$ cat src/rtl/mips32_prog_loader.sv
// mips32_prog_loader: boot stage for pipe_MIPS32.
//   Accepts a program image as a byte stream, packs big-endian 32-bit words and writes
//   them into the core's unified memory. It then pulses core_start and waits for the core's
//   HALTED flag.
//   Image format: header word {base[31:16], count[15:0]}, then count data words.
//   When PROG_LOADER_CHECKSUM_EN is defined, a 32-bit trailer follows the data words. The
//   trailer must equal the XOR of the data words; a mismatch ends in the error state.
// Parameters:
//   ADDR_W       memory word-address width (1..16); addresses wrap modulo 2**ADDR_W
// Ports:
//   clk1, rst_n                  clock (rising edge), asynchronous active-low reset
//   in_valid, in_data, in_ready  byte stream; a byte transfers on in_valid & in_ready
//   mem_we, mem_addr, mem_wdata  one-cycle memory write port
//   core_start                   one-cycle pulse that releases the core from address 0
//   core_halted                  core HALTED flag
//   busy, done, error            loader status
module mips32_prog_loader #(
  parameter int unsigned ADDR_W = 10
) (
  input  logic              clk1,
  input  logic              rst_n,
  input  logic              in_valid,
  input  logic [7:0]        in_data,
  output logic              in_ready,
  output logic              mem_we,
  output logic [ADDR_W-1:0] mem_addr,
  output logic [31:0]       mem_wdata,
  output logic              core_start,
  input  logic              core_halted,
  output logic              busy,
  output logic              done,
  output logic              error
);

  // 17-bit word index so that count=65535 (and the 2**ADDR_W limit) never aliases
  localparam int unsigned          IDX_W     = 17;
  localparam logic [IDX_W-1:0]     MAX_WORDS = IDX_W'(2 ** ADDR_W);

  typedef enum logic [2:0] {
    S_IDLE,
    S_HDR,
    S_DATA,
    S_CHK,
    S_START,
    S_RUN,
    S_DONE,
    S_ERR
  } state_t;

  state_t            state;
  logic [1:0]        byte_cnt;
  logic [23:0]       shift_q;
  logic [IDX_W-1:0]  word_idx;
  logic [IDX_W-1:0]  word_cnt;
  logic [ADDR_W-1:0] wr_addr;
  logic              run_armed;
`ifdef PROG_LOADER_CHECKSUM_EN
  logic [31:0]       csum;
`endif

  logic        xfer;
  logic        last_byte;
  logic [31:0] word;

  // Current byte completes the word being assembled when it is the 4th of its group
  assign xfer      = in_valid & in_ready;
  assign last_byte = (byte_cnt == 2'd3);
  assign word      = {shift_q, in_data};

  // Loader FSM with registered outputs
  always_ff @(posedge clk1 or negedge rst_n) begin
    if (!rst_n) begin
      state      <= S_IDLE;
      byte_cnt   <= '0;
      shift_q    <= '0;
      word_idx   <= '0;
      word_cnt   <= '0;
      wr_addr    <= '0;
      run_armed  <= 1'b0;
`ifdef PROG_LOADER_CHECKSUM_EN
      csum       <= '0;
`endif
      in_ready   <= 1'b0;
      mem_we     <= 1'b0;
      mem_addr   <= '0;
      mem_wdata  <= '0;
      core_start <= 1'b0;
      busy       <= 1'b0;
      done       <= 1'b0;
      error      <= 1'b0;
    end else begin
      mem_we     <= 1'b0;
      core_start <= 1'b0;

      // Big-endian packing: earlier bytes shift toward [31:24]
      if (xfer) begin
        shift_q  <= word[23:0];
        byte_cnt <= byte_cnt + 2'd1;
      end

      case (state)
        // Ready for a new image; the first byte is header byte 0
        S_IDLE, S_DONE: begin
          in_ready <= 1'b1;
          if (xfer) begin
            state <= S_HDR;
            done  <= 1'b0;
            busy  <= 1'b1;
          end
        end

        // Header decode on its 4th byte
        S_HDR: begin
          if (xfer && last_byte) begin
            word_cnt <= {1'b0, word[15:0]};
            word_idx <= '0;
            wr_addr  <= ADDR_W'(word[31:16]);
`ifdef PROG_LOADER_CHECKSUM_EN
            csum     <= '0;
`endif
            if ({1'b0, word[15:0]} > MAX_WORDS) begin
              state    <= S_ERR;
              error    <= 1'b1;
              busy     <= 1'b0;
              in_ready <= 1'b0;
            end else if (word[15:0] == 16'd0) begin
`ifdef PROG_LOADER_CHECKSUM_EN
              state      <= S_CHK;
`else
              state      <= S_START;
              core_start <= 1'b1;
              in_ready   <= 1'b0;
`endif
            end else begin
              state <= S_DATA;
            end
          end
        end

        // Data words; the write cycle doubles as the one-cycle input stall
        S_DATA: begin
          if (mem_we) begin
            if (word_idx == word_cnt) begin
`ifdef PROG_LOADER_CHECKSUM_EN
              state      <= S_CHK;
              in_ready   <= 1'b1;
`else
              state      <= S_START;
              core_start <= 1'b1;
`endif
            end else begin
              in_ready <= 1'b1;
            end
          end else if (xfer && last_byte) begin
            mem_we    <= 1'b1;
            mem_addr  <= wr_addr;
            mem_wdata <= word;
            wr_addr   <= wr_addr + ADDR_W'(1);
            word_idx  <= word_idx + IDX_W'(1);
            in_ready  <= 1'b0;
`ifdef PROG_LOADER_CHECKSUM_EN
            csum      <= csum ^ word;
`endif
          end
        end

`ifdef PROG_LOADER_CHECKSUM_EN
        // Trailer compare; never written to memory
        S_CHK: begin
          if (xfer && last_byte) begin
            in_ready <= 1'b0;
            if (word == csum) begin
              state      <= S_START;
              core_start <= 1'b1;
            end else begin
              state <= S_ERR;
              error <= 1'b1;
              busy  <= 1'b0;
            end
          end
        end
`endif

        S_START: begin
          state     <= S_RUN;
          run_armed <= 1'b0;
        end

        // First RUN cycle ignores core_halted so a stale HALTED cannot end the run
        S_RUN: begin
          if (!run_armed) begin
            run_armed <= 1'b1;
          end else if (core_halted) begin
            state    <= S_DONE;
            done     <= 1'b1;
            busy     <= 1'b0;
            in_ready <= 1'b1;
          end
        end

        // Sticky until rst_n
        S_ERR: begin
          in_ready <= 1'b0;
        end

        default: begin
          state <= S_IDLE;
        end
      endcase
    end
  end

endmodule

$ cat config.mk
export PLATFORM = asap7
export DESIGN_NAME = mips32_prog_loader
export DESIGN_NICKNAME = d
export VERILOG_FILES = /design/src/rtl/mips32_prog_loader.sv
export SDC_FILE = /design/constraint.sdc
export NUM_CORES = 1
export LEC_CHECK = 0
export BUFFER_PORTS_ARGS = -buffer_cell BUFx2_ASAP7_75t_R
export CORE_ASPECT_RATIO = 1.2
export CORE_MARGIN = 1
export CORE_UTILIZATION = 40
export CORNER = BC
export CTS_BUF_LIST = BUFx8_ASAP7_75t_R
export DETAILED_ROUTE_END_ITERATION = 12
export REMOVE_ABC_BUFFERS = 1
export SYNTH_ARGS = -nofsm -noshare
export SYNTH_HDL_FRONTEND = slang
export SYNTH_SLANG_ARGS = --single-unit
export TNS_END_PERCENT = 1
$ cat constraint.sdc
# times in ps, capacitances in fF
create_clock -name clk1 -period 357 [get_ports clk1]
set_clock_uncertainty 20 [all_clocks]
set_input_delay 17.85 -clock clk1 [delete_from_list [all_inputs] [get_ports clk1]]
set_output_delay 17.85 -clock clk1 [all_outputs]
set_load 5 [all_outputs]
==> results of run 1 <==
## final cells by class
cell class	count	area share
sequential	121	0.4315
multi-input combinational	343	0.3331
timing repair buffer	111	0.07832
tie	121	0.04979
inverter	84	0.03470
tap	118	0.03237
clock buffer	19	0.03127
clock inverter	13	0.008915
## kinds of logic after synthesis
group	count (synthesis)
compound gates	158
simple gates	157
flops	121
buf+inv	113
xor+xnor	28
other cells	1
## report_power, final
| part | total [mW] | switching [mW] | internal, mW |
|---|---|---|---|
| registers | 0.355 | 0.00614 | 0.349 |
| logic | 0.0526 | 0.0327 | 0.0198 |
| clock network | 0.473 | 0.217 | 0.256 |
| total | 0.881 | 0.256 | 0.625 |
## cells in the mapped netlist (3+ instances only)
| master | instances |
|---|---|
| OR2x2 | 3 |
| AO22x1 | 3 |
| NAND2x1 | 42 |
| AOI21x1 | 16 |
| INVx1 | 83 |
| AND4x1 | 7 |
| AND2x2 | 16 |
| OR4x2 | 4 |
| OAI21x1 | 9 |
| OR4x1 | 7 |
| AO221x1 | 3 |
| BUFx2 | 25 |
| XOR2x2 | 7 |
| AO32x1 | 7 |
| OR3x1 | 15 |
| DFFASRHQNx1 | 121 |
| BUFx3 | 3 |
| OA211x2 | 8 |
| AO21x1 | 56 |
| OA21x2 | 52 |
| XNOR2x2 | 21 |
| OR5x1 | 3 |
| NOR2x1 | 21 |
| AND3x1 | 32 |
## cells in the final DEF, fill, tap and decap left out, types with 4 or more instances in the layout
| master | synthesis | final |
|---|---|---|
| OR3x1 | 15 | 15 |
| NOR2x1 | 21 | 21 |
| AND3x1 | 32 | 32 |
| BUFx2 | 25 | 99 |
| XNOR2x2 | 21 | 21 |
| OR4x1 | 7 | 7 |
| NAND2x1 | 42 | 42 |
| BUFx3 | 3 | 11 |
| XOR2x2 | 7 | 7 |
| OAI21x1 | 9 | 9 |
| OR4x2 | 4 | 4 |
| AOI21x1 | 16 | 16 |
| BUFx8 | 0 | 19 |
| OA211x2 | 8 | 8 |
| TIEHIx1 | 1 | 121 |
| DFFASRHQNx1 | 121 | 121 |
| AO32x1 | 7 | 7 |
| AO21x1 | 56 | 56 |
| AND4x1 | 7 | 7 |
| INVx1 | 83 | 85 |
| AND2x2 | 16 | 16 |
| INVx3 | 0 | 5 |
| OA21x2 | 52 | 52 |
## flip-flops by register name, indices dropped and copies added, names as in the netlist
register and flops:
busy 1, core_start 1, wr_addr 10, mem_we 1, word_cnt 16, run_armed 1, mem_wdata 32, in_ready 1
word_idx 17, byte_cnt 2, state 3, mem_addr 10, shift_q 24, done 1, error 1
## worst paths after layout
kind	end	slack, ps
setup reg to reg	word_idx[7]$_DFFE_PN0P_	48
max in group asynchronous	word_idx[3]$_DFFE_PN0P_	259
hold / removal	mem_wdata[5]$_DFFE_PN0P_	2
setup / recovery	word_idx[7]$_DFFE_PN0P_	48
min in group asynchronous	word_cnt[6]$_DFFE_PN0P_	8
hold reg to reg	busy$_DFFE_PN0P_	19
## through the flow
stage / setup TNS (ps) / worst slack (ps)
floorplan: -2721 / -105.6
global placement: 0 / 60.23
detailed placement: 0 / 54.37
CTS: 0 / 51.47
global route: 0 / 43.59
finish: 0 / 48.49
## critical path, stage by stage, from the launching register on
cell,delay [ps]
DFFASRHQNx1,72
INVx1,32
OR3x2,35
AO21x1,50
OR5x1,41
XOR2x2,25
AND2x2,14
## per-layer routing
metal,vias up,routed length (um)
M1,2251,-
M2,3497,701
M3,335,996
M4,63,142
M7,-,0
M5,0,55
M6,0,0
## repair_timing
item,4_1_cts,5_1_grt
endpoints found under the hold margin,100,0
resized for setup,0,0
hold buffers,41,0
==> impl_results.md, run 1 <==
* Status: finished, final reports clean
* Fill count at between 1000 and 1500
* Post-synthesis adder-cell area fraction at 0
* Cts bufs inserted at 17
* Iteration-0 DRC Markers at 191
* Chip height at 18.18 um
* Clock Path Buffers at 2
* Min Tclk post-route at 308.5 ps
* Slew headroom at 0.5788
* Nature of the critical path endpoint: register
* Period utilization at 0.8642
* Clock transition at the registers of the reported paths at 14 ps
* Rows at 59
* Dpl hpwl at 1264 um
* Die width at between 15 and 20 um
* Grt M2 use at 0.1821
* Largest net degree at the start of global routing at 41
* Top FF cell, synth: DFFASRHQNx1
* Average size of a mapped cell at between 0.15 and 0.2 um^2
* Cell Count, Final, Fillers Out at 930
* Critical path type: reg -> reg
* PnR Total Power at 881.1 uW
* Compound-Gate Fraction of Synth Area at 0.1890
* First-pass GRT wire length at 2954 um
* FMAX at 3241 MHz
* Grt ovf at 0
* Worst Hold Depth at 5
* Hold Vio Cnt, Final at 0
* Max Transition Viols Final at 0
* FF+latch count, synth at 121
* Reg2reg path depth at 6
* Initial Util at 0.4073
* HP Class: in -> reg
* I/O Pins at 60
* Multi-input logic area at approximately 35 um^2
* PD cells at approximately 8300 mW/mm^2
* Fraction of registers with async set/reset at 1.000
* Unrepaired setup endpoints after global routing: no
* Root buf cell: BUFx8
* Final ANT Viol Nets at 0
* GRT Total Usage at 0.08338
* # setup viols final at 0
* Vias in the first global route at between 5000 and 6000
* Hold path startpoint: in_data[5]
* XOR/XNOR share of the synthesized area at 0.05147
* # Post-CTS Setup Buffers at 0
* Drt wl/cell at ~2.0 um
* CTS Sinks at 121
* Global routing usage on M3 at 0.1791
* CTS tree: built
* Synth area leader: DFFASRHQNx1
* Ratio of cells with drive above 1 in the final layout at 0.3202
* Max-cap check violation count at 0
* Via density at between 6 and 7
* Sequential share of the synthesized area at 0.5257
* Routed wire length at 1895 um
* Util after Layout at 0.4963
* Simple-gate share of the synthesized area at 0.1654
* Area contributors post-synth: DFFASRHQNx1, OA21x2, AO21x1
* Leak at ~59 nW
* Via count at 6146
* Sequential cell area at about 46 um^2
* Yosys cell types at 34
* Data arrival time of the worst path at 322 ps
* Max Fanout on Critical Path at 15
* Area growth, synth to finish at 21.84%
* Placeable Area at 214.2 um^2
* Critical Path Start: state[1]$_DFFE_PN0P_
* Setup crit start kind: register
* Routability Congestion at 0.5545
* Synth top area share at 0.5257
* Worst endpoint required time at 371 ps
* Max VDD drop at 2835 uV
* Worst hold slack at 1.837 ps
* H-tree depth at 4
* Worst-Margin Slew at 134.8 ps
* Area of the mapped netlist at 87.25 um^2
* Placed Area at around 100 um^2
* Cell area after layout at 106.3 um^2
* M4 usage at 0.01978
* Final #Nets at 811
* Worst-Skew Late Latency at slightly below 50 ps
* Gr busiest metal: M2
* Ant diodes at 0
* DP Cell Count at between 800 and 900
* R2R Path Start: state[1]$_DFFE_PN0P_
* Synth warn at 1
* Cells after synthesis at 578
* Die area at between 200 and 300 um^2
* Pre-antenna DRT Iters at 3
* # DRC at 0
* PortBufs at 59
* Largest family of logic cells by synthesized area: compound AO/OA/AOI/OAI gates
Note: power is estimated with default switching activity, not from simulation.
==> run 2: changes to the inputs <==
--- a/config.mk
+++ b/config.mk
@@ -5,13 +5,14 @@
 export SDC_FILE = /design/constraint.sdc
 export NUM_CORES = 1
 export LEC_CHECK = 0
-export BUFFER_PORTS_ARGS = -buffer_cell BUFx2_ASAP7_75t_R
+export CAP_MARGIN = 40
 export CORE_ASPECT_RATIO = 1.2
 export CORE_MARGIN = 1
 export CORE_UTILIZATION = 40
 export CORNER = BC
 export CTS_BUF_LIST = BUFx8_ASAP7_75t_R
 export DETAILED_ROUTE_END_ITERATION = 12
+export DONT_BUFFER_PORTS = 1
 export REMOVE_ABC_BUFFERS = 1
 export SYNTH_ARGS = -nofsm -noshare
 export SYNTH_HDL_FRONTEND = slang
==> run 2 against run 1 <==
Worst hold slack lost 0.72 ps. Routed wire length is essentially flat. Non-clock buffer count shrank 41. Register-to-register slack is essentially flat. Cell count shrank 4.4%. Critical path depth is the same.
==> impl_results.md, run 2 (synthesis results as in run 1) <==
* Data arrival time of the worst path at 322 ps
* Max Transition Viols Final at 0
* Util after Layout at 0.4827
* First-pass GRT wire length at 2958 um
* Max-cap check violation count at 0
* Clock transition at the registers of the reported paths at 12 ps
* Via count at 6028
* Max Fanout on Critical Path at 15
* Ratio of cells with drive above 1 in the final layout at 0.2802
* Biggest regs: mem_wdata (32), shift_q (24), word_idx (17)
* Drt wl/cell at approximately 2.1 um
* PortBufs at 0
* Largest net degree at the start of global routing at 122
* CTS Sinks at roughly 120
* Die area at 281.4 um^2
* Pre-CTS setup slack at 55.86 ps
* Cell Count, Final, Fillers Out at 889
* Logic pwr share at 0.059
* # DRC at 0
* Commonest non-fill, non-tap cells in the layout: DFFASRHQNx1, TIEHIx1, INVx1
* Cts bufs inserted at 17
* Setup crit start kind: register
* M4 usage at 0.02227
* Grt ovf at 0
* Hold Vio Cnt, Final at 0
* Setup Total Neg Slack at 0 ps
* PD cells at 8458 mW/mm^2
* Rows at 59
* Nature of the critical path endpoint: register
* DP Cell Count at 797
* PnR Total Power at a little under 900 uW
* GRT Total Usage at 0.08335
* Die width at 15.48 um
* Area growth, synth to finish at 18.50%
* H-tree depth at 4
* Max reg flops at 32
* I/O Pins at 60
* Crit-path slowest cell: DFFASRHQNx1
* Slew headroom at 0.2693
* Global routing usage on M3 at 0.1834
* Worst hold slack at 1.116 ps
* Initial Util at 0.4073
* Root buf cell: BUFx8
* CTS tree: built
* Top reg by flops: mem_wdata
* Gr busiest metal: M3
* Min Tclk post-route at 308.7 ps
* HP Class: in -> reg
* Unrepaired setup endpoints after global routing: no
* Max VDD drop at 2998 uV
* Clock Path Buffers at 2
* Max stage delay on crit path at 72 ps
* Chip height at 18.18 um
* # setup viols final at 0
* Switching Fraction at 0.2758
* Pre-antenna DRT Iters at 4
* Fill count at 1114
* Period utilization at 0.8646
* Iteration-0 DRC Markers at 168
* Dpl hpwl at 1239 um
* Seq pwr share at 0.407
* WP buf/inv at 1
* Routed wire length at approximately 1900 um
* Worst-Margin Slew at 233.8 ps
* Placed Area at 94.58 um^2
* P_int at 633.2 uW
* Via density at slightly below 7
* Placeable Area at between 200 and 250 um^2
* Cell area after layout at 103.4 um^2
* Power share of the clock group at 0.534
* Worst endpoint required time at 371 ps
* FMAX at 3240 MHz
* Switching power at 241.2 uW
* CP cell instances: INVx1 -> OR3x2 -> AO21x1 -> OR5x1 -> XOR2x2 -> AND2x2
* Final WS setup at 48.34 ps
* Critical path type: reg -> reg
* # Post-CTS Setup Buffers at 0
* Leak at 56.68 nW
* Vias in the first global route at 5555
* Hold_buf cts at 57
* Grt M2 use at 0.1809
* CP top delay family: simple AND/OR/NAND/NOR gates
* Final #Nets at 770
* Ant diodes at 0
* Final ANT Viol Nets at 0
* Routability Congestion at between 0.5 and 0.6
* Status: finished, final reports clean
* Worst-Skew Late Latency at 49 ps
## run 2: cell count changes in the layout (fill, tap and decap cells not counted)
cell | previous run | this run
INVx1 | 85 | 88
INVx5 | 2 | 1
INVx2 | 3 | 4
BUFx3 | 11 | 10
BUFx2 | 99 | 58
INVx3 | 5 | 2
BUFx8 | 19 | 22
INVx4 | 2 | 1
BUFx6f | 1 | 0
## run 2: tightest hold or removal path, stage by stage
cell	delay, ps
BUFx2	11
BUFx2	13
BUFx2	16
AND3x1	11
AO21x1	12
## run 2: worst paths after layout
kind	startpoint	end	slack, ps	depth (start not counted)
setup / recovery	state[1]$_DFFE_PN0P_	word_idx[7]$_DFFE_PN0P_	48	6
setup reg to reg	state[1]$_DFFE_PN0P_	word_idx[7]$_DFFE_PN0P_	48	6
min in group asynchronous	rst_n	mem_addr[6]$_DFFE_PN0P_	2	5
max in group asynchronous	rst_n	mem_addr[0]$_DFFE_PN0P_	237	5
hold / removal	in_data[3]	mem_wdata[3]$_DFFE_PN0P_	1	5
hold reg to reg	busy$_DFFE_PN0P_	busy$_DFFE_PN0P_	19	1
## run 2: final cells by class
class / instances / area, um^2 / share of cell area
flip-flops and latches: 121 / 45.87 / 0.4437
well taps: 118 / 3.441 / 0.03328
clock buffers: 20 / 3.499 / 0.03385
tie cells: 121 / 5.293 / 0.05119
repair buffers: 70 / 5.453 / 0.05274
clock inverters: 12 / 0.7290 / 0.007051
multi-input cells: 343 / 35.41 / 0.3425
inverters: 84 / 3.689 / 0.03568
## run 2: power groups by stage
| stage | registers (mW) | clock network [mW] | logic (mW) |
|---|---|---|---|
| 2_1_floorplan | 0.362 | 0 | 0.0264 |
| 3_3_place_gp | 0.363 | 0 | 0.0270 |
| 3_5_place_dp | 0.363 | 0 | 0.0272 |
| 4_1_cts | 0.355 | 0.470 | 0.0506 |
| 5_1_grt | 0.356 | 0.487 | 0.0550 |
| 6_report | 0.356 | 0.467 | 0.0518 |
## run 2: per-layer routing
layer	share of wire	wire (um)
M2	0.37	695
M5	0.028	53
M6	0.0011	2
M7	0	0
M4	0.073	139
M3	0.53	1003
==> run 3: changes to the inputs <==
==> constraint.sdc (replaced) <==
# times in ps, capacitances in fF
create_clock -name clk1 -period 357 [get_ports clk1]
set_clock_uncertainty 20 [all_clocks]
set_input_delay 17.85 -clock clk1 [delete_from_list [all_inputs] [get_ports clk1]]
set_output_delay 17.85 -clock clk1 [all_outputs]
set_load 10 [all_outputs]
==> run 3 against run 2 <==
The run now ends with negative hold slack unresolved. Core utilization decreased by 0.088 points. Fmax grew 0.14%. Sequential power is essentially flat. Cell area fell by 0.18%. Setup slack gained 0.44 ps. Clock power shrank 3%. Sequential share of layout area rose by 0.082 points. Power is 1.8% lower. Routed wire length fell by 1.4%. Combinational power shrank 1%. Register-to-register slack about the same. Critical path type unchanged. Critical endpoint is now word_idx[6]$_DFFE_PN0P_. Largest cell class unchanged.
==> impl_results.md, run 3 (synthesis results as in run 1) <==
* Max layer used: M5
* Max Transition Viols Final at 0
* Clock transition at the registers of the reported paths at roughly 11 ps
* Final WS setup at 48.79 ps
* Placeable Area at approximately 210 um^2
* Switching Fraction at 0.2770
* Unrepaired setup endpoints after global routing: no
* Data arrival time of the worst path at 322 ps
* FF-to-FF setup slack at approximately 50 ps
* Dpl hpwl at around 1200 um
* Die area at roughly 280 um^2
* Largest net degree at the start of global routing at 122
* Failing checks: negative hold slack
* Commonest non-fill, non-tap cells in the layout: DFFASRHQNx1, TIEHIx1, INVx1
* Setup crit start kind: register
* Min Tclk post-route at slightly above 300 ps
* CP cell instances: INVx1 -> OR3x2 -> AO21x1 -> OR4x2 -> XOR2x2 -> AND2x2
* Initial Util at 0.4073
* Via density at 6.744
* Clock Path Buffers at 2
* Power share of the clock group at 0.526
* Routed M4 length at 168 um
* Area growth, synth to finish at 18.28%
* Final #Nets at between 700 and 800
* # setup viols final at 0
* Logic pwr share at 0.060
* Iteration-0 DRC Markers at 166
* Max-cap check violation count at 0
* Worst-Margin Slew at 212.0 ps
* Critical path type: reg -> reg
* Worst-Skew Late Latency at about 50 ps
* Cell area after layout at ~100 um^2
* # DRC at 0
* Max VDD drop at 2933 uV
* Status: complete, but fails checks
* Placed Area at 94.73 um^2
* Root buf cell: BUFx8
* Routability Congestion at 0.5686
* Grt ovf at 0
* Slew headroom at 0.3376
* Via count at 5975
* CTS tree: built
* Switching power at 237.9 uW
* Cts bufs inserted at 17
* Worst hold slack at -0.5560 ps
* Seq pwr share at 0.414
* HP Class: in -> reg
* PD cells at between 8000 and 9000 mW/mm^2
* Period utilization at 0.8633
* Chip height at roughly 18 um
* DP Cell Count at 798
* Cell Count, Final, Fillers Out at 886
* Biggest regs: mem_wdata (32), shift_q (24), word_idx (17)
* Max reg flops at 32
* Wire length on M2 at around 660 um
* First-pass GRT wire length at 2908 um
* WP buf/inv at 1
* Routed wire length at approximately 1900 um
* H-tree depth at 4
* FMAX at 3245 MHz
* I/O Pins at 60
* Drt wl/cell at 2.107 um
* Vias in the first global route at 5423
* GRT Total Usage at 0.08231
* Ant diodes at 0
* P_int at 620.7 uW
* Top reg by flops: mem_wdata
* Nature of the critical path endpoint: register
* PnR Total Power at roughly 860 uW
* CTS Sinks at roughly 120
* Worst endpoint required time at 371 ps
* Final ANT Viol Nets at 0
* Pre-CTS setup slack at roughly 58 ps
* PortBufs at 0
* Crit-path slowest cell: DFFASRHQNx1
* Fill count at 1103
* Hold Vio Cnt, Final at 2
* CP top delay family: simple AND/OR/NAND/NOR gates
* Setup Total Neg Slack at 0 ps
* Leak at 56.75 nW
* Util after Layout at 0.4818
* Die width at roughly 15 um
* Max stage delay on crit path at about 72 ps
* M3 wire len at a little under 1000 um
* Rows at 59
* Max Fanout on Critical Path at 15
* Pre-antenna DRT Iters at 4
* Ratio of cells with drive above 1 in the final layout at 0.2799
## run 3: layout make-up
type / count / area (um^2) / share of cell area
flip-flops and latches: 121 / 45.87 / 0.4445
multi-input cells: 343 / 35.41 / 0.3432
repair buffers: 69 / 5.453 / 0.05284
tie cells: 121 / 5.293 / 0.05129
inverters: 84 / 3.689 / 0.03574
well taps: 118 / 3.441 / 0.03334
clock buffers: 19 / 3.324 / 0.03221
clock inverters: 11 / 0.7144 / 0.006923
## run 3: repair_timing
item	CTS	global route
setup buffers	0	0
endpoints found under the hold margin	169	1
hold buffers	57	1
## run 3: worst paths after layout
check                      cells after the start            startpoint                   endpoint
hold reg to reg                                1      busy$_DFFE_PN0P_           busy$_DFFE_PN0P_
max in group asynchronous                      5                 rst_n           busy$_DFFE_PN0P_
hold / removal                                 4            in_data[0]       core_start$_DFF_PN0_
min in group asynchronous                      5                 rst_n  mem_wdata[30]$_DFFE_PN0P_
setup reg to reg                               6  state[1]$_DFFE_PN0P_    word_idx[6]$_DFFE_PN0P_
setup / recovery                               6  state[1]$_DFFE_PN0P_    word_idx[6]$_DFFE_PN0P_
## run 3: layer usage
layer	track usage	up-vias
M7	0	-
M6	0	0
M5	0.02138	0
M4	0.02296	60
M3	0.1759	364
M2	0.1816	3386
M1	-	2165
## run 3: worst register-to-register path: cells and delay by family (launching register included)
family                 cells  stage delay [ps]
AND/OR/NAND/NOR            3               93
flip-flops                 1               72
AO/OA/AOI/OAI              1               49
buffers and inverters      1               34
XOR/XNOR                   1               25
## run 3: power by group through the flow
stage          clock (mW)  combinational, mW  sequential, mW
4_1_cts             0.457             0.0508           0.355
3_3_place_gp            0             0.0271           0.363
2_1_floorplan           0             0.0264           0.362
6_report            0.452             0.0512           0.356
3_5_place_dp            0             0.0272           0.363
5_1_grt             0.472             0.0545           0.356
